<file path="config.mk">
export PLATFORM = asap7
export DESIGN_NAME = vga_pixel_fetch
export DESIGN_NICKNAME = d
export VERILOG_FILES = /design/src/rtl/vga_pixel_fetch.sv
export SDC_FILE = /design/constraint.sdc
export NUM_CORES = 1
export LEC_CHECK = 0
export ABC_AREA = 1
export BUFFER_PORTS_ARGS = -buffer_cell BUFx2_ASAP7_75t_R
export CORE_ASPECT_RATIO = 0.5
export CORE_MARGIN = 2
export CORE_UTILIZATION = 62
export CORNER = TC
export CTS_CLUSTER_DIAMETER = 20
export DETAILED_ROUTE_END_ITERATION = 8
export PLACE_DENSITY_LB_ADDON = 0.3
export SYNTH_ARGS = -nofsm -noshare
export SYNTH_HDL_FRONTEND = slang
export SYNTH_SLANG_ARGS = --single-unit
</file>
<file path="constraint.sdc">
# times in ps, capacitances in fF
create_clock -name VGA_CLK -period 507 [get_ports VGA_CLK]
set_input_delay 76.05 -clock VGA_CLK [delete_from_list [all_inputs] [get_ports VGA_CLK]]
set_output_delay 76.05 -clock VGA_CLK [all_outputs]
set_load 1 [all_outputs]
</file>
<file path="src/rtl/vga_pixel_fetch.sv">
// vga_pixel_fetch: streams the visible frame from framebuffer memory through a prefetch FIFO; define VGA_PIXEL_FETCH_UNDERFLOW_CNT_EN to add UNDERFLOW_COUNT
module vga_pixel_fetch #(
  parameter int H_VISIBLE_AREA = 800,
  parameter int V_VISIBLE_AREA = 600,
  parameter int ADDR_WIDTH     = 19,
  parameter int FIFO_DEPTH     = 16,
  parameter int PIXEL_WIDTH    = 12
) (
  input  logic                         VGA_CLK,
  input  logic                         VGA_RST,
  input  logic                         FRAME_START,
  input  logic                         PIXEL_REQ,
  output logic [PIXEL_WIDTH-1:0]       PIXEL_RGB,
  output logic [ADDR_WIDTH-1:0]        MEM_ADDR,
  output logic                         MEM_RD,
  input  logic                         MEM_WAIT,
  input  logic                         MEM_RDATA_VALID,
  input  logic [PIXEL_WIDTH-1:0]       MEM_RDATA,
  output logic                         UNDERFLOW,
`ifdef VGA_PIXEL_FETCH_UNDERFLOW_CNT_EN
  output logic [15:0]                  UNDERFLOW_COUNT,
`endif
  output logic [$clog2(FIFO_DEPTH):0]  FIFO_LEVEL
);
  localparam int PW = $clog2(FIFO_DEPTH);
  localparam int LW = PW + 1;
  localparam logic [ADDR_WIDTH-1:0] LAST_ADDR = ADDR_WIDTH'(H_VISIBLE_AREA * V_VISIBLE_AREA - 1);

  typedef enum logic [1:0] {IDLE, FETCH, DONE} state_t;

  state_t                 r_state;
  state_t                 w_state_nxt;
  logic [LW-1:0]          r_lvl;
  logic [LW-1:0]          r_out;
  logic [LW-1:0]          r_disc;
  logic [LW-1:0]          w_out_nxt;
  logic [LW:0]            w_credit;
  logic [PW-1:0]          r_wp;
  logic [PW-1:0]          r_rp;
  logic [PIXEL_WIDTH-1:0] r_mem [FIFO_DEPTH];
  logic                   w_acc;
  logic                   w_push;
  logic                   w_pop;
  logic                   w_uf;

  assign FIFO_LEVEL = r_lvl;

  // Next state and read request; FIFO plus in-flight reads never exceed the FIFO depth
  always_comb begin
    w_credit    = {1'b0, r_lvl} + {1'b0, r_out};
    MEM_RD      = (r_state == FETCH) && (w_credit < (LW+1)'(FIFO_DEPTH));
    w_acc       = MEM_RD && !MEM_WAIT;
    w_state_nxt = r_state;
    if (FRAME_START)
      w_state_nxt = FETCH;
    else if ((r_state == FETCH) && w_acc && (MEM_ADDR == LAST_ADDR))
      w_state_nxt = DONE;
  end

  // FIFO handshake terms; a new frame overrides pushes and pops on its start cycle
  always_comb begin
    w_out_nxt = r_out + LW'(w_acc) - LW'(MEM_RDATA_VALID);
    w_push    = MEM_RDATA_VALID && (r_disc == '0) && !FRAME_START;
    w_pop     = PIXEL_REQ && (r_lvl != '0) && !FRAME_START;
    w_uf      = PIXEL_REQ && (r_lvl == '0) && !FRAME_START;
  end

  // FSM state register
  always_ff @(posedge VGA_CLK) begin
    if (VGA_RST) r_state <= IDLE;
    else         r_state <= w_state_nxt;
  end

  // Read address, in-flight count, and stale returns to drop after a frame restart
  always_ff @(posedge VGA_CLK) begin
    if (VGA_RST) begin
      MEM_ADDR <= '0;
      r_out    <= '0;
      r_disc   <= '0;
    end else begin
      r_out <= w_out_nxt;
      if (FRAME_START) begin
        MEM_ADDR <= '0;
        r_disc   <= w_out_nxt;
      end else begin
        if (w_acc) MEM_ADDR <= MEM_ADDR + 1'b1;
        if (MEM_RDATA_VALID && (r_disc != '0)) r_disc <= r_disc - 1'b1;
      end
    end
  end

  // FIFO pointers and occupancy; frame start empties the FIFO
  always_ff @(posedge VGA_CLK) begin
    if (VGA_RST || FRAME_START) begin
      r_wp  <= '0;
      r_rp  <= '0;
      r_lvl <= '0;
    end else begin
      if (w_push) r_wp <= r_wp + 1'b1;
      if (w_pop)  r_rp <= r_rp + 1'b1;
      r_lvl <= r_lvl + LW'(w_push) - LW'(w_pop);
    end
  end

  // FIFO storage
  always_ff @(posedge VGA_CLK) begin
    if (w_push) r_mem[r_wp] <= MEM_RDATA;
  end

  // Pixel output (black when blanking or starved) and sticky underflow flag
  always_ff @(posedge VGA_CLK) begin
    if (VGA_RST) begin
      PIXEL_RGB <= '0;
      UNDERFLOW <= 1'b0;
    end else begin
      PIXEL_RGB <= w_pop ? r_mem[r_rp] : '0;
      UNDERFLOW <= FRAME_START ? 1'b0 : (UNDERFLOW || w_uf);
    end
  end

`ifdef VGA_PIXEL_FETCH_UNDERFLOW_CNT_EN
  // Saturating underflow event counter, survives frame restarts
  always_ff @(posedge VGA_CLK) begin
    if (VGA_RST)                                UNDERFLOW_COUNT <= '0;
    else if (w_uf && (UNDERFLOW_COUNT != 16'hFFFF)) UNDERFLOW_COUNT <= UNDERFLOW_COUNT + 16'd1;
  end
`endif

endmodule
</file>
==> results.cfg <==
[logic_synthesis]
synthesis.nets = 1330
yosys_register_bits = 249
ys_types = 40
synth_area_um2 = 168
yosys.area.top_type = DFFHQNx1
avgSynthCellArea_um2 = 0.128
synth_comb_area_leader = compound AO/OA/AOI/OAI gates
synth-main-ff-cell = DFFHQNx1
syn_inst = 1310
synthArstFlopShare_pct = 0
yosysWarnings = 1
synth-seq-area-share_pct = 43.3
synth-adder-area-share_pct = 0.243
synth_compound_area_share_pct = 28.8
synth_simple_gate_area_share_pct = 19.1
synthTopCellsByArea = DFFHQNx1, AO21x1, NOR2x1, BUFx2, AO21x2
synth_top_cell_area_share_pct = 43.3
synth-xor-area-share_pct = 1.44

[sta]
fmax_mhz = 2210
setup_viol = 0
final.setup.tns_ps = 0
fin_ws_ps = 53.5
slew_violations = 0
hold_viol = 0
fin_crit_sh_pct = 89.4
fin_crit_ps = 453
hold_slack_ps = 12.5
tightest_slew_ps = 229
finClkSkew_ps = 8.79
rsz0062_at_grt = false
relSlewSlack_pct = 28.4

[clock_network]
hold_buffers = 0
clk_transition_reported_paths_ps = 23
cts_setup_buffers = 0
tritoncts = done
h-tree-depth = 1
cts-buffers-inserted = 13
root_buffer = BUFx8
cts_resized = 0
clockBufferDepth = 3
cts_sinks = 249
clk_latency_ps = 82

[grt]
grt_max_degree = 99
grt_pass1_vias = 10121
grt_pass1_wl_um = 5170
grt_usage_pct = 9.11
grt_remaining_overflow = 0

[floorplanning]
chipHeight_um = 15.6
initial_core_util_pct = 63.9
die_w_um = 27.3
io_pins = 56
dieArea_um2 = 426
placementRows = 42
core_um2 = 263

[routing]
wl_per_cell_um = 2.38
vias_per_cell = 8.10
wl_m4_um = 420
dr.max_layer_used = M5
firstDrtPassIters = 4
m2Wirelength_um = 1280
drc = 0
drt-initial-drc-count = 309
route.antenna.remaining_nets = 0
vias = 11216
route.m3.wl_um = 1530
wl_um = 3300

[power]
pwr-share-comb_pct = 17.5
p_leak_nw = 167
power.internal_uw = 994
ir_drop_v = 0.00411
clockPowerShare_pct = 29.9
power_frac_seq_pct = 52.7
switching_share_pct = 25.2
power_density_nw_per_um2 = 7730
power_switching_uw = 335

[critical_path]
critPathMaxFanout = 19
r2r_start = FIFO_LEVEL[1]$_SDFF_PP0_
ff2ff_setup_slack_ps = 54
critPathCaptureType = flop
required_ps = 573
startpoint = FIFO_LEVEL[1]$_SDFF_PP0_
r2r-end = r_disc[4]$_SDFFE_PP0P_
ff2ff_path_depth = 13
crit_path_start_kind = flop
arrival_ps = 520
crit_type = reg -> reg

[outcome]
outcome = finished, final reports clean

[cells_and_area]
n_fill_cell = 1315
seqCellArea_um2 = 72.6
utilization_pct = 65.4
drive_above_1_share_pct = 15.3
fin_nets = 1315
multiInputGateArea_um2 = 83.1
antennaDiodeCount = 0
syn_to_final_growth_pct = 2.47
postLayoutCellArea_um2 = 172

[placement]
dpl-instance-area_um2 = 167
dpl.hpwl_um = 1990
pre_cts_ws_ps = 54.1
place.gp.congestion = 0.567
port_buffers = 55

[hold_path]
hold_path_class = in -> reg
min_delay_path_depth = 2
min_to = r_disc[3]$_SDFFE_PP0P_
worstHoldStart = VGA_RST

[job]
maxCapViolCount = 0
sequential cells by signal, summed over array words and instances (netlist names):
register	count
r_out	5
UNDERFLOW	1
MEM_ADDR	19
r_mem	192
r_wp	4
r_rp	4
r_disc	5
r_state	2
FIFO_LEVEL	5
PIXEL_RGB	12
worst max-delay path by stage:
stage | endpoint | cells past startpoint
after floorplan | r_disc[4]$_SDFFE_PP0P_ | 13
after global placement | r_disc[4]$_SDFFE_PP0P_ | 13
after detailed placement | r_disc[4]$_SDFFE_PP0P_ | 13
after CTS | r_disc[4]$_SDFFE_PP0P_ | 13
after global routing | r_disc[4]$_SDFFE_PP0P_ | 13
final | r_disc[4]$_SDFFE_PP0P_ | 13
worst max-delay path, stage by stage (launching register included):
cell      delay, ps
DFFHQNx1         82
NAND2x1          32
NAND3x1          14
NOR2x1           18
NOR2x2           24
AND2x4           41
XOR2x1           35
OR2x6            32
FAx1             37
AO22x1           35
OA21x2           23
XOR2x2           27
NOR2x1           12
AO32x1           26
routing by layer:
metal  vias to the layer above  GRT usage, %
M6                           0             0
M7                           -             0
M5                           0          1.25
M4                          72          1.55
M2                        6014          23.6
M3                         802          17.7
M1                        4328             -
power by group through the flow:
stage / Sequential [mW] / Clock (mW) / Combinational, mW
2_1_floorplan: 0.714 / 0 / 0.222
3_5_place_dp: 0.722 / 0 / 0.230
4_1_cts: 0.702 / 0.397 / 0.232
3_3_place_gp: 0.721 / 0 / 0.227
5_1_grt: 0.702 / 0.413 / 0.243
6_report: 0.700 / 0.397 / 0.232
synth_stat cells, types with 3 or more instances:
master	number
AND4x1	5
BUFx2	69
BUFx6f	6
BUFx12f	5
OA211x2	3
NAND2x1	32
AOI21x1	27
OAI21x1	5
INVx2	5
XOR2x2	13
AO21x2	32
AND2x4	11
BUFx3	15
NAND3x1	4
AND2x2	14
OR3x1	4
NOR2x2	4
DFFHQNx1	249
OA21x2	14
INVx1	65
AND3x1	30
NOR2x1	230
AO21x1	445
placed cells by master, fill, tap and decap left out, types with 5 or more instances in the layout:
| cell type | instances |
|---|---|
| AND2x2 | 14 |
| INVx1 | 63 |
| XOR2x2 | 13 |
| AOI21x1 | 27 |
| AO21x1 | 445 |
| BUFx6f | 5 |
| BUFx3 | 7 |
| AO21x2 | 32 |
| AND3x1 | 30 |
| NOR2x1 | 230 |
| AND2x4 | 11 |
| AND4x1 | 5 |
| NAND2x1 | 32 |
| DFFHQNx1 | 247 |
| OAI21x1 | 5 |
| INVx2 | 6 |
| BUFx2 | 57 |
| BUFx16f | 10 |
| OA21x2 | 14 |
per-stage QoR:
step | total power, mW | cells
finish | 1.33 | 1385
global route | 1.36 | 1385
CTS | 1.33 | 1385
detailed placement | 0.952 | 1364
global placement | 0.948 | 1364
floorplan | 0.936 | 1310
layout make-up:
class	count	area share, %
flip-flops and latches	249	42.2
repair buffers	67	3.11
clock buffers	20	2.88
inverters	72	1.94
clock inverters	1	0.0424
multi-input cells	892	48.3
well taps	84	1.42
cell families (layout without fill, tap and decap cells):
group           Yosys count  in the layout
compound gates          530            530
xor+xnor                 15             15
fa+ha+maj                 2              2
buf+inv                 169            160
flops                   249            249
simple gates            345            345
Note: power is estimated with default switching activity, not from simulation.
